File: config.mk
export PLATFORM = asap7
export DESIGN_NAME = hazard_control_unit
export DESIGN_NICKNAME = d
export VERILOG_FILES = /design/src/rtl/hazard_control_unit.sv
export SDC_FILE = /design/constraint.sdc
export NUM_CORES = 1
export LEC_CHECK = 0
export ABC_AREA = 1
export BUFFER_PORTS_ARGS = -buffer_cell BUFx2_ASAP7_75t_R
export CAP_MARGIN = 20
export CORE_ASPECT_RATIO = 2
export CORE_MARGIN = 1.2
export CORE_UTILIZATION = 59
export CORNER = BC
export DETAILED_ROUTE_END_ITERATION = 8
export GPL_TIMING_DRIVEN = 1
export HOLD_SLACK_MARGIN = 12.0
export MAX_ROUTING_LAYER = M5
export PLACE_DENSITY = 0.87
export SLEW_MARGIN = 20
export SYNTH_ARGS = -nofsm -noshare
export SYNTH_HDL_FRONTEND = slang
export SYNTH_SLANG_ARGS = --single-unit
File: constraint.sdc
# times in ps, capacitances in fF
create_clock -name clk -period 390 [get_ports clk]
set_input_delay 39 -clock clk [delete_from_list [all_inputs] [get_ports clk]]
set_output_delay 39 -clock clk [all_outputs]
set_load 1 [all_outputs]
File: src/rtl/hazard_control_unit.sv
// Pipeline sequencing: load-use stalls, multi-cycle EX hold,
// memory-wait freeze and branch squash for the 5-stage core.
module hazard_control_unit #(
  parameter int MC_LATENCY = 4,
  parameter bit ZERO_REG_HARDWIRED = 1'b0,
  parameter int CNT_W = 16
) (
  input  logic             clk,
  input  logic             rst,
  input  logic [3:0]       id_rs1,
  input  logic [3:0]       id_rs2,
  input  logic             id_uses_rs1,
  input  logic             id_uses_rs2,
  input  logic [3:0]       ex_dest,
  input  logic             ex_reg_write,
  input  logic             ex_mem_read,
  input  logic             ex_mc_start,
  input  logic             ex_branch_taken,
  input  logic             mem_req,
  input  logic             mem_ready,
  output logic             pc_en,
  output logic             if_id_en,
  output logic             id_ex_en,
  output logic             ex_mem_en,
  output logic             mem_wb_en,
  output logic             if_id_flush,
  output logic             id_ex_bubble,
  output logic             ex_mem_bubble,
  output logic             mem_wb_bubble,
  output logic             mc_done,
  output logic             busy,
  output logic [CNT_W-1:0] stall_cycles
);

  typedef enum logic {RUN, MC_BUSY} state_t;

  localparam logic [3:0] MC_INIT = 4'(MC_LATENCY - 2);

  state_t     state, state_n;
  logic [3:0] mc_cnt, mc_cnt_n;
  logic       mem_wait;
  logic       src_hit;
  logic       zero_mask;
  logic       load_use;

  assign mem_wait  = mem_req & ~mem_ready;
  assign src_hit   = (id_uses_rs1 && (id_rs1 == ex_dest)) ||
                     (id_uses_rs2 && (id_rs2 == ex_dest));
  assign zero_mask = ZERO_REG_HARDWIRED && (ex_dest == 4'd0);
  assign load_use  = ex_mem_read & ex_reg_write & src_hit & ~zero_mask;

  always_comb begin
    state_n       = state;
    mc_cnt_n      = mc_cnt;
    pc_en         = 1'b1;
    if_id_en      = 1'b1;
    id_ex_en      = 1'b1;
    ex_mem_en     = 1'b1;
    mem_wb_en     = 1'b1;
    if_id_flush   = 1'b0;
    id_ex_bubble  = 1'b0;
    ex_mem_bubble = 1'b0;
    mem_wb_bubble = 1'b0;
    mc_done       = 1'b0;
    busy          = (state == MC_BUSY);
    if (rst) begin
      pc_en         = 1'b0;
      if_id_en      = 1'b0;
      id_ex_en      = 1'b0;
      ex_mem_en     = 1'b0;
      mem_wb_en     = 1'b0;
      if_id_flush   = 1'b1;
      id_ex_bubble  = 1'b1;
      ex_mem_bubble = 1'b1;
      mem_wb_bubble = 1'b1;
      busy          = 1'b0;
    end else if (mem_wait) begin
      // full freeze; the multi-cycle op keeps counting underneath
      pc_en         = 1'b0;
      if_id_en      = 1'b0;
      id_ex_en      = 1'b0;
      ex_mem_en     = 1'b0;
      mem_wb_en     = 1'b0;
      mem_wb_bubble = 1'b1;
      if (mc_cnt != 4'd0) mc_cnt_n = mc_cnt - 4'd1;
    end else if (state == MC_BUSY) begin
      if (mc_cnt != 4'd0) begin
        pc_en         = 1'b0;
        if_id_en      = 1'b0;
        id_ex_en      = 1'b0;
        ex_mem_bubble = 1'b1;
        mc_cnt_n      = mc_cnt - 4'd1;
      end else begin
        mc_done = 1'b1;
        state_n = RUN;
      end
    end else if (ex_mc_start) begin
      pc_en         = 1'b0;
      if_id_en      = 1'b0;
      id_ex_en      = 1'b0;
      ex_mem_bubble = 1'b1;
      state_n       = MC_BUSY;
      mc_cnt_n      = MC_INIT;
    end else if (ex_branch_taken) begin
      if_id_flush  = 1'b1;
      id_ex_bubble = 1'b1;
    end else if (load_use) begin
      pc_en        = 1'b0;
      if_id_en     = 1'b0;
      id_ex_bubble = 1'b1;
    end
  end

  always_ff @(posedge clk or posedge rst) begin
    if (rst) begin
      state  <= RUN;
      mc_cnt <= 4'd0;
    end else begin
      state  <= state_n;
      mc_cnt <= mc_cnt_n;
    end
  end

  always_ff @(posedge clk or posedge rst) begin
    if (rst) begin
      stall_cycles <= '0;
    end else if (!pc_en && (stall_cycles != '1)) begin
      stall_cycles <= stall_cycles + 1'b1;
    end
  end

endmodule

[Word level (Yosys, flattened, before mapping)]
Index checks and enable logic that the tools add are counted.
Word-level totals
  input port bits: 22
  output and inout bits: 27
  register bits after elaboration: 21
  logic and storage cells: 62
Operators by class
  reductions and logical operators: 9
  $add $sub $neg: 2
  equality and inequality tests: 3
  muxes and demuxes: 39
  bitwise logic cells: 6
Operators with widths (number)
  $mux 1: 35
  $add 16x1->16 const B: 1
  $mux 4: 4
  $ne 16x16->1 const B: 1
  $eq 4x4->1: 2
  $reduce_and 2->1: 2
  $reduce_bool 4->1: 1
  $sub 4x1->4 const B: 1
  $and 1x1->1: 3
  $logic_and 1x1->1: 3
  $not 1->1: 3
  $reduce_bool 3->1: 1
  $logic_not 1->1: 1
  $logic_or 1x1->1: 1

[Longest topological paths before layout]
Gate-level depths: netlist of the first run.
  depth after elaboration: 12
  depth in mapped cells: 11
  mapped depth without buffers: 10

[Worst setup path after synthesis of the first run]
Ideal clock, no wire load.
  path type: input port to output port
  start point: input rst
  end point: output pc_en
  setup slack: 147.1 ps
  data required time: 351.0 ps
  cell stages on the path: 6
  path buffers: 2
  data arrival time: 203.9 ps
  cell sequence: INVx1 -> AND2x4 -> OAI21x1 -> AOI21x1 -> BUFx4f -> BUFx2
Between the ends
  word-level cells in the longest chain between the ends: 1
RTL lines
  start: declaration: line 9  | input logic rst,
  $mux 1
  end: declaration: line 21  | output logic pc_en,
Every way passes these cells.

[Worst setup path after layout of the first run]
  start point: register mc_cnt[0]
  end point: output if_id_en
Between the ends
  word-level cells in the longest chain between the ends: 5
RTL lines
  start: declaration: line 40  | logic [3:0] mc_cnt, mc_cnt_n;
  start signal: assignment: line 120  | mc_cnt <= mc_cnt_n;
  $reduce_bool 4->1: line 87  | if (mc_cnt != 4'd0) begin
  $mux 1: line 87
  $mux 1: line 86  | end else if (state == MC_BUSY) begin
  $mux 1: line 77  | end else if (mem_wait) begin
  $mux 1: line 66  | if (rst) begin
  end: declaration: line 22  | output logic if_id_en,
Every way passes these cells.

==> results.md, run 1 <==
* Worst r2r path cells at 10
* Post-route setup slack at 105 ps
* Per-cell routed wire length at 1.43 um
* Num CTS Buffers at 3
* FP Rows at 34
* Vias at 1,762
* Worst path arrival time at 246 ps
* Die W at 7.18 um
* Post-route non-filler standard cell count at 330
* CP Launch Type: flip-flop
* Max Cap Violations at 0
* Dpl cells at 326
* Core Area at 43.1 sq um
* R2R Setup Slk at 127 ps
* Final min period at 285 ps
* Clock Tree Root: BUFx2
* Setup WS pre-CTS at 132 ps
* Max Fanout on Critical Path at 9
* Routing usage on M2 at 12.7%
* Endpoints failing hold at 0
* End point of the critical path: if_id_en
* Grt ovf at 0
* Final Cycle Share at 73.0%
* Critical Path Source: mc_cnt[0]$_DFFE_PP0P_
* Port Buf Inserts at 48
* Mapped Cells at 194
* Ant diodes at 0
* GPL Wtd Cong at 0.534
* Status: completed
* Post-cts gate resize count at 0
* Post-synth cell types at 32
* DP Wirelength at 412 um
* I/O pin count at 49
* Share of cells above drive strength 1 at 42.0%
* Vias in the first global route at 1,840
* Crit path max-delay cell type: DFFASRHQNx1
* XOR/XNOR Fraction of Synth Area at 11.3%
* Complex-gate fraction of the synthesized area at 14.4%
* Post-CTS setup buffers at 0
* CTS tree: done
* P per Cell Area at 13,100 nW/um^2
* Commonest cells after routing, fill and taps aside: 51 x BUFx2, 28 x INVx1, 23 x NOR2x1
* Highest clock rate at 3.51 GHz
* Top post-synthesis cells by area: DFFASRHQNx1 30%, NAND3x1 8.9%, XOR2x2 8.3%
* Most Crowded Layer GR: M3
* Commonest non-fill, non-tap cell in the layout: BUFx2
* #FFs+latches synth at 21
* CP cell instances: AND3x2, NAND2x2, NOR2x2, OAI21x1, AOI21x1, BUFx6f, BUFx2
* Setup TNS at 0 ps
* Launch point of the worst hold path: rst
* Placed cell area at 32.6 sq um
* CP Data Required Time at 351 ps
* Final setup violation count at 0
* GRT M3 Usage at 17.5%
* Worst Max-Slew Pin Slew at 152 ps
* H-tree levels at 1
* Static Leak at 18.6 nW
* Clock latency at the later pin of the worst-skew pair at 35 ps
* CP peak stage delay at 55 ps
* Routed WL at 473 um
* Worst r2r src: stall_cycles[0]$_DFFE_PP0P_
* Initial Utilization at 62.5%
* Area leader, netlist: DFFASRHQNx1
* DIE AREA at 85.9 sq um
* Post-synth top area share at 29.5%
* Global-route total usage across every layer at 9.57%
* VDD IR max at 6.09 mV
* Average size of a mapped cell at 0.139 sq um
* Iter 0 DRT Violations at 28
* Hold Buf Count CTS at 0
* Reg clk slew, reported paths at 26 ps
* Adder-cell share of the synthesized area at 0%
* M4 Use GR at 2.47%
* Critical path class: flip-flop to output pin
* Clk_skew at 2.96 ps
* Sequential area share after synthesis at 29.5%
* Largest family of logic cells by synthesized area: simple AND/OR/NAND/NOR gates
* CTS Sinks at 21
* Global-route wire length before repair at 808 um
* Final net count at 285
* DIE HEIGHT at 12.0 um
* Antenna Violating Nets Remaining at 0
* Post-route cell area at 33.0 sq um
* Slew HR at 52.6%
* Largest net degree at the start of global routing at 23
* Critical Path End Type: output pin
* Reg2Reg Capture Point: stall_cycles[13]$_DFFE_PP0P_
* DR pass1 iterations at 3
* RSZ-0062 raised after global routing: no
* Max-slew violations at 0
* Synth Cell Area at 27.0 sq um
* Fraction of the mapped netlist area in simple logic gates at 34.9%
* Post-route DRC at 0
* Synth-to-Final Area Change at 22.4%
* Clock Path Buffers at 2
* Syn. warnings at 1
* Min-delay worst type: input pin to flip-flop
* Vias per cell at 5.34
[kinds of logic (layout without fill, tap and decap cells)]
logic type | Yosys count | in the layout
compound gates | 35 | 35
xor+xnor | 19 | 19
buf+inv | 38 | 86
flops | 21 | 21
other cells | 1 | 21
simple gates | 80 | 80
[critical path: cells and delay by family (launching register included)]
kind                   cells  cell delay (ps)
flip-flops                 1               55
AO/OA/AOI/OAI              2               54
buffers and inverters      2               41
AND/OR/NAND/NOR            3               57
[Yosys cell counts, drive strengths merged]
cell type / instances
NAND2: 25
OR2: 1
NAND3: 15
TIEHI: 1
BUF: 6
AO21: 5
XNOR2: 5
AND2: 7
INV: 32
AOI21: 5
AO32: 1
XOR2: 14
AOI22: 1
AND3: 3
OA21: 5
NOR2: 27
NOR3: 1
OAI21: 18
DFFASRHQN: 21
OR4: 1
[worst min-delay path by stage]
stage / cells past startpoint / slack [ps] / endpoint
2_1_floorplan: 1 / 42 / mc_cnt[1]$_DFFE_PP0P_
3_3_place_gp: 1 / 45 / mc_cnt[1]$_DFFE_PP0P_
3_5_place_dp: 1 / 45 / mc_cnt[1]$_DFFE_PP0P_
4_1_cts: 3 / 24 / mc_cnt[1]$_DFFE_PP0P_
5_1_grt: 3 / 25 / mc_cnt[1]$_DFFE_PP0P_
6_report: 3 / 25 / mc_cnt[1]$_DFFE_PP0P_
[flip-flops by register name, summed over array words and instances (netlist names)]
register	count
state	1
mc_cnt	4
stall_cycles	16
[power breakdown]
group / internal, mW / switching, mW
Sequential: 0.0967 / 0.0327
Combinational: 0.117 / 0.135
Clock: 0.0278 / 0.0247
Total: 0.242 / 0.192
[per-layer routing]
metal  vias to the layer above  routed length, um  share of wire (%)
M1                         716                  -                  -
M2                         953                138                 29
M3                          77                272                 58
M4                          16                 40                8.5
M5                           0                 21                4.4
M6                           0                  0                  0
M7                           -                  0                  0
[stage by stage]
stage | power [mW] | hold slack (ps) | util, %
2_1_floorplan | 0.336 | 42.5 | -
3_3_place_gp | 0.380 | 44.6 | 75.2
3_5_place_dp | 0.385 | 44.6 | 75.5
4_1_cts | 0.437 | 24.1 | 76.6
5_1_grt | 0.451 | 24.5 | 76.6
6_report | 0.434 | 25.1 | 76.6
[final cells by class]
cell class	instances	area (sq um)
Multi-Input combinational cell	134	16.4
Fill cell	227	10.1
Sequential cell	21	7.96
Timing Repair Buffer	50	3.73
Tap cell	68	1.98
Inverter	32	1.62
Tie cell	21	0.919
Clock buffer	4	0.452
(Power assumes the default switching activity.)
==> run 2: changes to the inputs <==
Settings changed: ABC_AREA 1 to 0, CORE_UTILIZATION 59 to 46, PLACE_DENSITY 0.87 to 0.77.
Clock period 390 ps to 231 ps, I/O delays scaled along.
==> results.md, run 2 <==
* GPL Wtd Cong at 0.560 (was 0.534)
* Worst Max-Slew Pin Slew at 129 ps (was 152 ps)
* Top-count cell post-synth: INVx1 (unchanged)
* Internal Power at 0.446 mW (was 0.242 mW)
* Synth Flop Type: DFFASRHQNx1 (unchanged)
* Commonest cells after routing, fill and taps aside: 52 x BUFx2, 26 x INVx1, 21 x DFFASRHQNx1, 21 x TIEHIx1, 16 x BUFx3 (was 51 x BUFx2, 28 x INVx1, 23 x NOR2x1)
* Clock Path Buffers at 2 (unchanged)
* Area of the multi-input gates at 9.75 sq um (was 16.4 sq um)
* Port Buf Inserts at 48 (unchanged)
* Worst r2r path cells at 7 (was 10)
* Hold depth at 3 (unchanged)
* DIE AREA at 80.3 sq um (was 85.9 sq um)
* DP Wirelength at 367 um (was 412 um)
* Synth Cell Area at 19.2 sq um (was 27.0 sq um)
* Per-cell routed wire length at 1.48 um (was 1.43 um)
* CTS tree: done (unchanged)
* DIE HEIGHT at 11.5 um (was 12.0 um)
* Switch share at 35.8% (was 44.3%)
* Largest regs: stall_cycles (16), mc_cnt (4), state (1) (unchanged)
* DR pass1 iterations at 2 (was 3)
* Critical Path End Type: flip-flop (was output pin)
* Post-route non-filler standard cell count at 288 (was 330)
* I/O pin count at 49 (unchanged)
* Register area at 7.96 sq um (unchanged)
* Part of the power in registers at 37.6% (was 29.8%)
* Vias in the first global route at 1,537 (was 1,840)
* R2R Setup Slk at 3 ps (was 127 ps)
* Num CTS Buffers at 3 (unchanged)
* Worst r2r src: stall_cycles[3]$_DFFE_PP0P_ (was stall_cycles[0]$_DFFE_PP0P_)
* Dpl cells at 278 (was 326)
* Worst hold endpoint: state$_DFFE_PP0P_ (was mc_cnt[1]$_DFFE_PP0P_)
* Max-slew violations at 0 (unchanged)
* M4 routed WL at 38 um (was 40 um)
* Sequential area share after synthesis at 41.5% (was 29.5%)
* Placed cell area at 26.0 sq um (was 32.6 sq um)
* Worst path arrival time at 250 ps (was 246 ps)
* Static Leak at 14.5 nW (was 18.6 nW)
* Reg2Reg Capture Point: stall_cycles[8]$_DFFE_PP0P_ (was stall_cycles[13]$_DFFE_PP0P_)
* Hold Buf Count CTS at 0 (unchanged)
* Grt ovf at 0 (unchanged)
* Final min period at 228 ps
* Clock Tree Root: BUFx2 (unchanged)
* H-tree levels at 1 (unchanged)
* Syn. warnings at 1 (unchanged)
* M2 Wirelength at 146 um (was 138 um)
* Reg clk slew, reported paths at 25 ps (was 26 ps)
* Antenna Violating Nets Remaining at 0 (unchanged)
* Post-route DRC at 0 (unchanged)
* Min Hold Slack at 16.3 ps (was 25.1 ps)
* Global-route total usage across every layer at 8.55% (was 9.57%)
* Post-synth cell types at 25 (was 32)
* Ant diodes at 0 (unchanged)
* Area leader, netlist: DFFASRHQNx1 (unchanged)
* Highest clock rate at 4.39 GHz
* Clock latency at the later pin of the worst-skew pair at 34 ps (was 35 ps)
* CP Data Required Time at 253 ps (was 351 ps)
* Mapped Cells at 138 (was 194)
* Sum of buffers and inverters on the critical path at 0 (was 2)
* Global-route wire length before repair at 693 um (was 808 um)
* Final Cycle Share at 98.6%
* Synth cell count leaders: 26 x INVx1, 21 x DFFASRHQNx1, 8 x OAI21x1, 8 x OR3x1, 8 x XNOR2x2 (was 28 x INVx1, 23 x NOR2x1, 21 x DFFASRHQNx1, 18 x OAI21x1)
* CP peak stage delay at 47 ps (was 55 ps)
* CP Launch Type: flip-flop (unchanged)
* Routed length on M3 at 234 um (was 272 um)
* #FFs+latches synth at 21 (unchanged)
* Fillers at 225 (was 227)
* Post-route cell area at 26.9 sq um (was 33.0 sq um)
* Routed WL at 427 um (was 473 um)
* Top post-synthesis cells by area: DFFASRHQNx1 42%, XNOR2x2 6.7%, INVx1 5.9% (was DFFASRHQNx1 30%, NAND3x1 8.9%, XOR2x2 8.3%)
* Final net count at 245 (was 285)
* Initial Utilization at 48.0% (was 62.5%)
* Largest Register: stall_cycles (unchanged)
* Synth-to-Final Area Change at 40.2% (was 22.4%)
* CTS Sinks at 21 (unchanged)
* Clock share of power at 9.1% (was 12.1%)
* Post-synth top area share at 41.5% (was 29.5%)
* Max Cap Violations at 0 (unchanged)
* Die W at 6.97 um (was 7.18 um)
* Sw Pwr at 0.249 mW (was 0.192 mW)
* VDD IR max at 7.60 mV (was 6.09 mV)
* Clk_skew at 3.34 ps (was 2.96 ps)
* Slew HR at 59.8% (was 52.6%)
* Crit path max-delay cell type: DFFASRHQNx1 (unchanged)
* Vias per cell at 5.23 (was 5.34)
* Endpoints failing hold at 0 (unchanged)
* Status: completed (unchanged)
* Launch point of the worst hold path: mem_req (was rst)
* Share of cells above drive strength 1 at 44.6% (was 42.0%)
* Worst path top cell family by delay: simple AND/OR/NAND/NOR gates (unchanged)
* Iter 0 DRT Violations at 43 (was 28)
* RSZ-0062 raised after global routing: no (unchanged)
* Final setup violation count at 0 (unchanged)
* P per Cell Area at 25,800 nW/um^2 (was 13,100 nW/um^2)
* Min-delay worst type: input pin to flip-flop (unchanged)
* Critical path class: flip-flop to flip-flop (was flip-flop to output pin)
* Setup TNS at 0 ps (unchanged)
* Most frequent CP cell: OR4x1
* Async SR Flop Fraction at 100% (unchanged)
* Largest net degree at the start of global routing at 22 (was 23)
* Max FFs per register at 16 (unchanged)
* CP cell instances: OR4x1, OR4x2, OR4x1, NOR2x1, AO21x2, OR3x1, XNOR2x2 (was AND3x2, NAND2x2, NOR2x2, OAI21x1, AOI21x1, BUFx6f, BUFx2)
* Average size of a mapped cell at 0.139 sq um (about the same)
* Comb power frac at 53.3% (was 58.1%)
* Commonest non-fill, non-tap cell in the layout: BUFx2 (unchanged)
* FP Rows at 33 (was 34)
* Vias at 1,505 (was 1,762)
* Core Area at 39.9 sq um (was 43.1 sq um)
* Max Fanout on Critical Path at 7 (was 9)
-- run 2: cell types whose count changed after synthesis, moves of 6 or more --
cell / delta
NAND2x1: -6
NAND2x2: -15
NAND3x1: -14
NOR2x1: -16
OAI21x1: -10
OR3x1: +8
XOR2x2: -11
-- run 2: repair_timing --
action,4_1_cts,5_1_grt
cloned,0,1
gates resized for setup,0,2
pin swaps,0,0
endpoints found under the setup margin,2,8
setup buffers,2,3
-- run 2: power groups by stage --
stage / logic [mW] / clock network, mW / registers (mW)
after floorplan: 0.219 / 0 / 0.279
after global placement: 0.350 / 0 / 0.264
after detailed placement: 0.358 / 0 / 0.267
after CTS: 0.361 / 0.0638 / 0.262
after global routing: 0.388 / 0.0672 / 0.266
final: 0.370 / 0.0633 / 0.261
-- run 2: cell families after synthesis --
kind of cell    after synthesis  share of synthesized area, %
compound gates               27                          15.4
xor+xnor                     16                          13.8
buf+inv                      31                          8.21
flops                        21                          41.5
other cells                   1                         0.228
simple gates                 42                          20.9
-- run 2: per-layer routing --
layer  vias up  share of wire, %  global-route usage (%)
M1         594                 -                       -
M2         798                34                    12.6
M3         104                55                    14.7
M4           9               8.9                    2.46
M5           0               2.1                    1.88
M6           0                 0                       -
M7           -                 0                       -
-- run 2: through the flow --
| stage | setup WS [ps] | util [%] | power (mW) |
|---|---|---|---|
| final | 3.33 | 67.3 | 0.694 |
| after CTS | 0.245 | 66.3 | 0.687 |
| after global routing | 0.134 | 67.3 | 0.721 |
| after detailed placement | 2.15 | 65.1 | 0.625 |
| after global placement | 5.56 | 65.1 | 0.614 |
| after floorplan | -18.2 | - | 0.498 |
-- run 2: cell type report --
cell class              count  area share (%)
clock buffers               4            1.08
repair buffers             64            18.2
flip-flops and latches     21            29.6
multi-input cells          86            36.3
tie cells                  21            3.42
well taps                  66            7.16
inverters                  26            4.23
-- run 2: worst register-to-register path, stage by stage, from the launching register on --
cell and delay [ps]:
DFFASRHQNx1 47, OR4x1 31, OR4x2 33, OR4x1 31, NOR2x1 12, AO21x2 21
OR3x1 18, XNOR2x2 22
-- run 2: how the worst max path moves through the flow --
stage	start	end	cells past startpoint
2_1_floorplan	stall_cycles[1]$_DFFE_PP0P_	stall_cycles[9]$_DFFE_PP0P_	8
3_3_place_gp	stall_cycles[3]$_DFFE_PP0P_	stall_cycles[8]$_DFFE_PP0P_	7
3_5_place_dp	stall_cycles[3]$_DFFE_PP0P_	stall_cycles[8]$_DFFE_PP0P_	7
4_1_cts	stall_cycles[3]$_DFFE_PP0P_	stall_cycles[8]$_DFFE_PP0P_	7
5_1_grt	stall_cycles[2]$_DFFE_PP0P_	stall_cycles[8]$_DFFE_PP0P_	7
6_report	stall_cycles[3]$_DFFE_PP0P_	stall_cycles[8]$_DFFE_PP0P_	7
